[src/rtl/alu_mul_sequencer.sv]
// ============================================================================
// Module   : alu_mul_sequencer
// Brief    : Shift-add 64x64 multiplier controller (low 64 product bits)
//            that performs its additions through the shared execute ALU.
// Revision : 1.0
// ============================================================================
`default_nettype none

module alu_mul_sequencer (
    input  logic        input_clk,
    input  logic        input_reset_n,
    input  logic        input_start,
    input  logic [63:0] input_multiplicand,
    input  logic [63:0] input_multiplier,
    output logic        output_busy,
    output logic        output_done,
    output logic [63:0] output_product,
    output logic [63:0] output_alu_data_1,
    output logic [63:0] output_alu_data_2,
    output logic [3:0]  output_alu_opcode,
    input  logic [63:0] input_alu_result
);

    localparam logic [1:0] c_st_idle = 2'd0;
    localparam logic [1:0] c_st_run  = 2'd1;
    localparam logic [1:0] c_st_done = 2'd2;
    localparam logic [3:0] c_op_add  = 4'b0010;

    logic [1:0]  r_state;
    logic [63:0] r_acc;
    logic [63:0] r_mcand;
    logic [63:0] r_mplier;

    logic        w_in_run;

    assign w_in_run = (r_state == c_st_run);

    // ALU drive depends only on registered state, never on input_start.
    always_comb begin
        output_alu_opcode = c_op_add;
        output_alu_data_1 = 64'd0;
        output_alu_data_2 = 64'd0;
        if (w_in_run) begin
            output_alu_data_1 = r_acc;
            output_alu_data_2 = r_mplier[0] ? r_mcand : 64'd0;
        end
    end

    assign output_busy    = (r_state == c_st_run) || (r_state == c_st_done);
    assign output_done    = (r_state == c_st_done);
    assign output_product = r_acc;

    always_ff @(posedge input_clk or negedge input_reset_n) begin
        if (!input_reset_n) begin
            r_state  <= c_st_idle;
            r_acc    <= 64'd0;
            r_mcand  <= 64'd0;
            r_mplier <= 64'd0;
        end else begin
            case (r_state)
                c_st_idle: begin
                    if (input_start) begin
                        r_mcand  <= input_multiplicand;
                        r_mplier <= input_multiplier;
                        r_acc    <= 64'd0;
                        r_state  <= (input_multiplier == 64'd0) ? c_st_done : c_st_run;
                    end
                end
                c_st_run: begin
                    r_acc    <= input_alu_result;
                    r_mcand  <= {r_mcand[62:0], 1'b0};
                    r_mplier <= {1'b0, r_mplier[63:1]};
                    // Finish once no set multiplier bits remain above bit 0.
                    if (r_mplier[63:1] == 63'd0) begin
                        r_state <= c_st_done;
                    end
                end
                c_st_done: begin
                    r_state <= c_st_idle;
                end
                default: begin
                    r_state <= c_st_idle;
                end
            endcase
        end
    end

endmodule

`default_nettype wire

[config.mk]
export PLATFORM = asap7
export DESIGN_NAME = alu_mul_sequencer
export DESIGN_NICKNAME = d
export VERILOG_FILES = /design/src/rtl/alu_mul_sequencer.sv
export SDC_FILE = /design/constraint.sdc
export NUM_CORES = 1
export LEC_CHECK = 0
export ABC_CLOCK_PERIOD_IN_PS = 340
export BUFFER_PORTS_ARGS = -buffer_cell BUFx4_ASAP7_75t_R
export CAP_MARGIN = 20
export CORE_MARGIN = 2
export CORE_UTILIZATION = 52
export CORNER = TC
export DETAILED_ROUTE_END_ITERATION = 16
export PLACE_DENSITY = 0.86
export SYNTH_ARGS = -nofsm -noshare
export SYNTH_HDL_FRONTEND = slang
export SYNTH_SLANG_ARGS = --single-unit
[constraint.sdc]
# times in ps, capacitances in fF
create_clock -name input_clk -period 340 [get_ports input_clk]
set_input_delay 51 -clock input_clk [delete_from_list [all_inputs] [get_ports input_clk]]
set_output_delay 51 -clock input_clk [all_outputs]
set_load 1 [all_outputs]
# Word-level counts from Yosys, hierarchy flattened
# Cells that the tools add are included.
# word_totals
reg_bits	194
output_inout_bits	198
elab_cells	28
# op_classes
eq_ne	4
muxes	13
reduce_logical	7
# ops
op	n
64-bit two-way mux	6
64-bit one-hot mux with 2 select lines	3
64-bit logical NOT	1
63-bit logical NOT	1
2-bit two-way mux	3
2-bit one-hot mux with 2 select lines	1
2-bit AND reduction	2
2-bit by 1-bit == test with 1-bit output (second input constant)	1
2-bit == test (second input constant)	1
2-bit logical NOT	1
2-bit by 1-bit inequality test with 1-bit output (second input constant)	1
2-bit inequality test (second input constant)	1
2-bit nonzero test	1
1-bit logical OR	1

# Logic depth before layout (Yosys ltp)
# Gate-level depths: netlist (run 1).
# logic_depth
ltp_word	4
mapped_depth	7
depth_no_buf	5

==> flow_metrics.py, run 1 <==
metrics = {
    "place": {
        "place_congestion": 0.577,
        "dpl.cell_count": 1620,
        "numPortBuffers": 388,
        "hpwl_mm": 3.36,
    },
    "yosys": {
        "ys_seq_area_share_pct": 49.4,
        "syn-mean-instance-area_um2": 0.151,
        "syn_inst": 988,
        "async_flop_share_pct": 100,
        "synth_area_leaders": "DFFASRHQNx1, AOI21x1, OA211x2",
        "ys_types": 26,
        "dominantRegCellSynth": "DFFASRHQNx1",
        "synth.cell_area_um2": 149,
        "synth_top_area_share_pct": 49.4,
        "yosysWarnings": 1,
        "yosys_register_bits": 194,
        "yosys.area.top_type": "DFFASRHQNx1",
    },
    "clock_tree": {
        "cts_tree": "built",
        "htreeDepth": 4,
        "cts.sinks": 194,
        "cts_buffer_depth": 2,
        "path_clk_slew_ps": 20,
        "cts-root-buf": "BUFx4",
        "cts_buffers": 17,
        "clk_latency_ps": 88,
    },
    "global_routing": {
        "grt_pass1_vias": 11800,
        "grt_use_total_pct": 12.3,
        "grt_max_degree": 125,
        "overflow": 0,
        "grt_pass1_wl_mm": 6.81,
    },
    "critical_path": {
        "worstPathRequired_ps": 289,
        "crit_arrival_ps": 298,
        "criticalPathCategory": "reg -> out",
        "worstSetupStartpointType": "flip-flop",
        "worst-path-max-fanout": 33,
        "end_kind": "primary output",
    },
    "sta": {
        "hold_violations": 0,
        "tightest_slew_ps": 184,
        "setup_viol": 71,
        "timing.hold.ws_ps": 5.82,
        "layout_setup_ws_ps": -8.87,
        "slew_violations": 0,
        "fin_crit_sh_pct": 103,
        "setup_tns_ps": -308,
        "fin_crit_ps": 349,
        "skew_ps": 7.53,
        "max_freq_mhz": 2870,
        "slew-limit-headroom_pct": 42.4,
        "rsz0062_at_grt": "true",
    },
    "pwr": {
        "leakage_nw": 164,
        "power_density_nw_per_um2": 12300,
        "peakVddDrop_mv": 4.22,
    },
    "floorplan": {
        "initial_core_util_pct": 52.7,
        "ios": 393,
        "fp.dieH_um": 20.9,
        "die_w_um": 20.9,
        "core_area_um2": 282,
        "dieArea_um2": 437,
        "row_count": 62,
    },
    "cells_and_area": {
        "syn_to_final_growth_pct": 43.9,
        "n_antenna_cell": 0,
        "ff_latch_area_um2": 73.5,
        "nets": 1811,
        "multi_input_area_um2": 65.8,
        "drive_gt1_share_pct": 42.9,
        "instances_no_fill": 1752,
        "n_fill_cell": 1346,
    },
    "outcome": {
        "status": "complete, but fails checks",
        "violations": "setup timing",
    },
    "drt": {
        "num_vias": 13400,
        "vias_per_cell": 7.63,
        "finalWirelength_mm": 4.76,
        "ant_nets": 0,
        "dr.pass1.iters": 4,
        "dr.first_iter.drc_count": 496,
        "drc_errors": 0,
        "post_drt_wl_per_cell_um": 2.71,
    },
    "job": {
        "maxCapViolations": 0,
    },
    "hold_path": {
        "hold_path_class": "in -> async",
    },
}
## power breakdown
part / internal [mW] / switching, mW
registers: 0.857 / 0.202
logic: 0.605 / 0.437
clock network: 0.245 / 0.280
## timing repair
item                                    in CTS  in global routing
cloned                                       9                  4
endpoints found under the hold margin      127                  0
pin swaps                                    3                 17
endpoints found under the setup margin     127                209
setup buffers                               13                  9
hold buffers                                68                  0
resized for setup                           70                 20
## state kept, by name, indices dropped and copies added, names as in the netlist
register,count
r_state,2
r_mplier,64
r_mcand,64
output_product,64
## worst max-delay path: stages, from the launching register on
cell,delay [ps]
DFFASRHQNx1,74
INVx2,32
BUFx24,35
AND3x1,33
BUFx4,27
## placed cells by master, fill, tap and decap left out, drive strengths merged
cell type and n:
NAND2 129, OR5 6, OR2 1, INV 80, OR3 2, AOI21 126
AND4 11, OA211 126, OAI22 1, TIEHI 195, AND5 7, OA21 2
CKINVDC 1, AND2 3, DFFASRHQN 194, AND3 64, AO22 2, AO21 1
TIELO 3, OR4 13, NOR2 64, AO32 66, BUF 531
## cells in the mapped netlist, drive strengths merged (2+ instances only)
cell type	n
BUF	101
OA211	126
AO22	2
OR4	13
AND3	64
NAND2	129
AND4	11
AND5	7
DFFASRHQN	194
INV	69
NOR2	64
AOI21	126
AND2	3
OR5	6
AO32	66
## area by class of cell
type / instances / area share [%]
multi-input cells: 624 / 30.8
inverters: 69 / 1.42
tie cells: 198 / 4.05
clock buffers: 19 / 1.69
clock inverters: 12 / 0.777
flip-flops and latches: 194 / 34.4
well taps: 124 / 1.69
repair buffers: 512 / 25.3
## logic make-up after synthesis
group,share of synthesized area (%)
AOI/OAI and AO/OA,25.3
and+or+nand+nor,18.1
DFF,49.4
buffers and inverters,7.04
other,0.0588
## metal layers
metal	share of wire, %	global-route usage (%)	wire length [µm]
M2	30	26.1	1410
M3	47	24.1	2250
M4	15	4.89	715
M5	8.1	5.38	383
M6	0	0	0
M7	0	0	0
## per-stage QoR
step                setup slack [ps]  total power, mW  utilization, %  area, µm²
global placement                46.8             1.98            69.7        197
floorplan                       55.5             1.60               -        157
CTS                            -14.8             2.61            75.3        212
finish                         -8.87             2.63            75.9        214
global route                   -18.3             2.70            75.9        214
detailed placement              47.3             2.00            69.7        197
## worst paths after layout
kind,start,to,slack [ps],cells after the start
setup / recovery,r_state[0]$_DFFE_PN0P_,output_alu_data_1[11],-9,4
hold / removal,input_reset_n,output_product[46]$_DFFE_PN0P_,6,3
setup reg to reg,r_state[0]$_DFFE_PN0P_,r_mplier[38]$_DFFE_PN0P_,5,9
hold reg to reg,r_mplier[19]$_DFFE_PN0P_,r_mplier[19]$_DFFE_PN0P_,60,1
max in group asynchronous,input_reset_n,r_mcand[22]$_DFFE_PN0P_,185,4
min in group input_clk,input_alu_result[12],output_product[12]$_DFFE_PN0P_,11,3
No activity file was read; power rests on OpenSTA's default activity.
==> run 2: changes to the inputs <==
==> constraint.sdc (replaced) <==
# times in ps, capacitances in fF
create_clock -name input_clk -period 340 [get_ports input_clk]
set_input_delay 34 -clock input_clk [delete_from_list [all_inputs] [get_ports input_clk]]
set_output_delay 34 -clock input_clk [all_outputs]
set_load 1 [all_outputs]
==> run 2 against run 1 <==
  * The run still ends with setup timing unresolved
  * Global-route usage increased by 0.68 points
  * Setup slack gained 5.4 ps
  * Via count is 9.5% higher
  * Flip-flop and latch count unchanged
  * Hold slack got worse by 0.55 ps
  * Non-clock buffer count increased by 173
  * Largest cell class unchanged
  * Largest power group is now combinational cells
==> flow_metrics.py, run 2 (synthesis results as in run 1) <==
metrics = {
    "cells_and_area": {
        "finalInstanceArea_um2": 227,
        "instances_no_fill": 1924,
        "n_antenna_cell": 0,
        "final_common_cell": "BUFx4",
        "ff_latch_area_um2": 73.5,
        "multi_input_area_um2": 66.5,
        "nets": 1983,
        "syn_to_final_growth_pct": 52.7,
        "n_fill_cell": 1082,
        "postLayoutCoreUtil_pct": 80.5,
        "final_cell_mix": "BUFx4, BUFx2, TIEHIx1",
        "drive_gt1_share_pct": 49.0,
    },
    "drt": {
        "finalWirelength_mm": 5.18,
        "ant_nets": 0,
        "drc_errors": 0,
        "wl_m4_um": 789,
        "vias_per_cell": 7.61,
        "dr.first_iter.drc_count": 665,
        "wl_m3_mm": 2.62,
        "num_vias": 14600,
        "dr.pass1.iters": 4,
        "post_drt_wl_per_cell_um": 2.69,
        "drt-m2-wl_mm": 1.42,
    },
    "sta": {
        "tightest_slew_ps": 158,
        "hold_violations": 0,
        "max_freq_mhz": 2910,
        "slew_violations": 0,
        "skew_ps": 6.44,
        "setup_viol": 22,
        "rsz0062_at_grt": "true",
        "fin_crit_sh_pct": 101,
        "slew-limit-headroom_pct": 50.5,
        "fin_crit_ps": 343,
        "setup_tns_ps": -27.3,
        "timing.hold.ws_ps": 5.28,
        "layout_setup_ws_ps": -3.44,
    },
    "global_routing": {
        "grt_pass1_wl_mm": 7.27,
        "overflow": 0,
        "grt_use_total_pct": 13.0,
        "grt_max_degree": 130,
        "grt_pass1_vias": 12900,
    },
    "floorplan": {
        "fp.dieH_um": 20.9,
        "row_count": 62,
        "dieArea_um2": 437,
        "die_w_um": 20.9,
        "core_area_um2": 282,
        "initial_core_util_pct": 52.7,
        "ios": 393,
    },
    "pwr": {
        "p_total_mw": 2.70,
        "power_density_nw_per_um2": 11900,
        "leakage_nw": 174,
        "peakVddDrop_mv": 4.57,
    },
    "clock_tree": {
        "cts_tree": "built",
        "path_clk_slew_ps": 20,
        "htreeDepth": 4,
        "cts_buffers": 17,
        "clk_latency_ps": 87,
        "cts_buffer_depth": 2,
        "cts-root-buf": "BUFx4",
        "cts.sinks": 194,
    },
    "critical_path": {
        "crit_arrival_ps": 309,
        "crit_path_cell_trace": "BUFx3 -> OR3x2 -> BUFx6f -> NOR2x1 -> BUFx4f",
        "critical_path.max_stage_delay_ps": 65,
        "r2r-end": "r_mplier[51]$_DFFE_PN0P_",
        "crit_slowest_cell": "DFFASRHQNx1",
        "rrSetupSlack_ps": 2,
        "end_kind": "primary output",
        "ff2ff_path_depth": 8,
        "r2r_start": "r_state[1]$_DFFE_PN0P_",
        "worst-path-max-fanout": 8,
        "worstPathRequired_ps": 306,
        "worstSetupStartpointType": "flip-flop",
        "criticalPathCategory": "reg -> out",
    },
    "place": {
        "placed_area_um2": 196,
        "dpl.cell_count": 1617,
        "place_ws_ps": 48.8,
        "place_congestion": 0.573,
        "hpwl_mm": 3.32,
        "numPortBuffers": 388,
    },
    "outcome": {
        "violations": "setup timing",
        "status": "complete, but fails checks",
    },
    "job": {
        "maxCapViolations": 0,
    },
    "hold_path": {
        "hold_path_class": "in -> async",
    },
}
run 2: critical path: cells and delay by family, from the launching register on:
family        cells  cell delay [ps]
buf+inv           3               83
simple gates      2               70
flops             1               65
run 2: final cells by class:
class,instances,area share (%)
Clock buffer,22,1.84
Inverter,69,1.34
Multi-Input combinational cell,623,29.3
Sequential cell,194,32.4
Timing Repair Buffer,685,29.3
Tie cell,198,3.81
Clock inverter,9,0.475
Tap cell,124,1.59
run 2: repair_timing:
action	4_1_cts	5_1_grt
hold buffers	261	1
hold endpoints to repair	251	1
pin swaps	2	3
setup buffers	4	2
gates cloned	4	4
setup endpoints to repair	127	125
run 2: where the power goes:
group,leakage [nW],internal (mW),switching [mW]
sequential,34.8,0.857,0.211
clock,7.19,0.265,0.259
combinational,132,0.631,0.474
run 2: routing by layer:
| metal | track usage, % | up-vias |
|---|---|---|
| M1 | - | 4942 |
| M2 | 27.0 | 7692 |
| M3 | 27.0 | 1668 |
| M4 | 4.68 | 345 |
| M5 | 4.76 | 2 |
| M6 | 0 | 0 |
| M7 | 0 | - |
run 2: worst max path at each step:
stage	startpoint	end	slack [ps]	depth (start not counted)
after floorplan	r_state[0]$_DFFE_PN0P_	r_mcand[10]$_DFFE_PN0P_	55	7
after global placement	r_state[1]$_DFFE_PN0P_	output_alu_data_2[38]	54	5
after detailed placement	r_state[1]$_DFFE_PN0P_	output_alu_data_2[58]	49	5
after CTS	r_state[0]$_DFFE_PN0P_	output_alu_data_2[11]	-3	5
after global routing	r_state[0]$_DFFE_PN0P_	output_alu_data_2[34]	-12	5
final	r_state[0]$_DFFE_PN0P_	output_alu_data_2[28]	-3	5
==> run 3: changes to the inputs <==
--- a/config.mk
+++ b/config.mk
@@ -13,6 +13,7 @@
 export CORNER = TC
 export DETAILED_ROUTE_END_ITERATION = 16
 export PLACE_DENSITY = 0.86
+export RECOVER_POWER = 100
 export SYNTH_ARGS = -nofsm -noshare
 export SYNTH_HDL_FRONTEND = slang
 export SYNTH_SLANG_ARGS = --single-unit
==> run 3 against run 2 <==
  * The run still ends with setup timing unresolved
  * Register-to-register slack got worse by 9.6 ps
  * Critical path depth fell by 1
  * Routed wire length rose by 0.33%
  * First-iteration DRC count is 10% higher
  * Clock-buffer cell count did not move
  * Cell count did not move
  * Sequential share of layout area increased by 0.11 points
  * Largest cell class unchanged
==> flow_metrics.py, run 3 (synthesis results as in run 1) <==
metrics = {
    "outcome": {
        "status": "complete, but fails checks",
        "violations": "setup timing",
    },
    "sta": {
        "fin_crit_sh_pct": 103,
        "hold_violations": 0,
        "max_freq_mhz": 2840,
        "tightest_slew_ps": 312,
        "setup_viol": 72,
        "slew-limit-headroom_pct": 2.39,
        "fin_crit_ps": 352,
        "timing.hold.ws_ps": 13.0,
        "setup_tns_ps": -208,
        "layout_setup_ws_ps": -11.9,
        "skew_ps": 6.42,
        "slew_violations": 0,
        "rsz0062_at_grt": "true",
    },
    "pwr": {
        "seqPwrFrac_pct": 39.7,
        "power.share.clock_pct": 19.4,
        "power.internal_mw": 1.75,
        "peakVddDrop_mv": 4.56,
        "combPwrFrac_pct": 40.9,
        "p_sw_share_pct": 35.0,
        "power_density_nw_per_um2": 11900,
        "power.switching_uw": 945,
        "leakage_nw": 173,
    },
    "drt": {
        "num_vias": 14600,
        "wl_m3_mm": 2.62,
        "vias_per_cell": 7.60,
        "dr.first_iter.drc_count": 734,
        "wl_m4_um": 776,
        "drt-m2-wl_mm": 1.44,
        "ant_nets": 0,
        "post_drt_wl_per_cell_um": 2.70,
        "finalWirelength_mm": 5.20,
        "dr.pass1.iters": 4,
        "drc_errors": 0,
    },
    "floorplan": {
        "ios": 393,
        "core_area_um2": 282,
        "fp.dieH_um": 20.9,
        "dieArea_um2": 437,
        "die_w_um": 20.9,
        "row_count": 62,
        "initial_core_util_pct": 52.7,
    },
    "critical_path": {
        "worstPathRequired_ps": 306,
        "criticalPathCategory": "reg -> out",
        "crit_arrival_ps": 318,
        "end_kind": "primary output",
        "worst-path-max-fanout": 65,
        "crit_slowest_cell": "DFFASRHQNx1",
        "worstSetupStartpointType": "flip-flop",
        "critical_path.max_stage_delay_ps": 64,
        "crit_path_cell_trace": "INVx2 -> BUFx10 -> AND3x4 -> BUFx4",
    },
    "global_routing": {
        "overflow": 0,
        "grt_pass1_wl_mm": 7.27,
        "grt_use_total_pct": 13.0,
        "grt_pass1_vias": 12900,
        "grt_max_degree": 130,
    },
    "clock_tree": {
        "cts.sinks": 194,
        "htreeDepth": 4,
        "cts_buffers": 17,
        "clk_latency_ps": 87,
        "cts_buffer_depth": 2,
        "cts-root-buf": "BUFx4",
        "cts_tree": "built",
        "path_clk_slew_ps": 20,
    },
    "hold_path": {
        "hold_path_class": "in -> reg",
    },
    "cells_and_area": {
        "n_antenna_cell": 0,
        "n_fill_cell": 1091,
        "postLayoutCoreUtil_pct": 80.3,
        "nets": 1983,
        "final_common_cell": "BUFx4",
        "final_cell_mix": "BUFx4, BUFx2, TIEHIx1",
        "finalInstanceArea_um2": 226,
        "drive_gt1_share_pct": 49.0,
        "syn_to_final_growth_pct": 52.2,
    },
    "job": {
        "maxCapViolations": 0,
    },
    "place": {
        "place_ws_ps": 48.8,
        "hpwl_mm": 3.32,
        "numPortBuffers": 388,
        "place_congestion": 0.573,
        "placed_area_um2": 196,
    },
}
-- run 3: cell count changes in the layout (fill, tap and decap cells not counted) --
cell | before | now
BUFx10 | 20 | 21
BUFx12f | 3 | 2
BUFx2 | 262 | 270
BUFx24 | 2 | 1
BUFx3 | 11 | 8
BUFx5 | 1 | 0
BUFx6f | 36 | 34
BUFx8 | 5 | 4
-- run 3: layout make-up --
cell class | count | area, µm² | area share [%]
sequential | 194 | 73.5 | 32.5
multi-input combinational | 623 | 66.5 | 29.4
timing repair buffer | 685 | 65.7 | 29.0
tie | 198 | 8.66 | 3.83
clock buffer | 22 | 4.17 | 1.84
tap | 124 | 3.62 | 1.60
inverter | 69 | 3.03 | 1.34
clock inverter | 9 | 1.08 | 0.477
-- run 3: power groups by stage --
stage	Combinational (mW)	Sequential, mW	Clock (mW)
floorplan	0.571	1.03	0
global placement	0.918	1.06	0
detailed placement	0.930	1.06	0
CTS	1.02	1.05	0.524
global route	1.15	1.08	0.542
finish	1.10	1.07	0.524
-- run 3: critical path: cells and delay by family (launching register included) --
family	cells	cell delay [ps]
buffers and inverters	3	87
flip-flops	1	64
AND/OR/NAND/NOR	1	52
-- run 3: worst paths after layout --
path / slack (ps) / to / from / cells after the start
setup / recovery: -12 / output_alu_data_1[11] / r_state[0]$_DFFE_PN0P_ / 4
hold / removal: 13 / output_product[0]$_DFFE_PN0P_ / input_alu_result[0] / 4
setup reg to reg: -8 / r_mcand[36]$_DFFE_PN0P_ / r_state[1]$_DFFE_PN0P_ / 8
hold reg to reg: 60 / r_mplier[19]$_DFFE_PN0P_ / r_mplier[19]$_DFFE_PN0P_ / 1
max in group asynchronous: 197 / r_mplier[56]$_DFFE_PN0P_ / input_reset_n / 4
min in group asynchronous: 28 / r_mcand[18]$_DFFE_PN0P_ / input_reset_n / 4
-- run 3: what timing repair did --
action                                  CTS  global route
setup buffers                             4             2
gates cloned                              4             4
hold endpoints to repair                251             1
hold buffers                            261             1
pin swaps                                 2             3
endpoints found under the setup margin  127           125
-- run 3: through the flow --
step / power [mW] / std cells
floorplan: 1.60 / 1184
global placement: 1.98 / 1617
detailed placement: 1.99 / 1617
CTS: 2.59 / 1917
global route: 2.77 / 1924
finish: 2.70 / 1924
-- run 3: per-layer routing --
| metal | GRT usage [%] | share of wire [%] | vias to the layer above |
|---|---|---|---|
| M4 | 4.68 | 15 | 333 |
| M1 | - | - | 4942 |
| M3 | 27.0 | 50 | 1584 |
| M7 | 0 | 0 | - |
| M5 | 4.76 | 6.8 | 0 |
| M2 | 27.0 | 28 | 7762 |
| M6 | 0 | 0 | 0 |
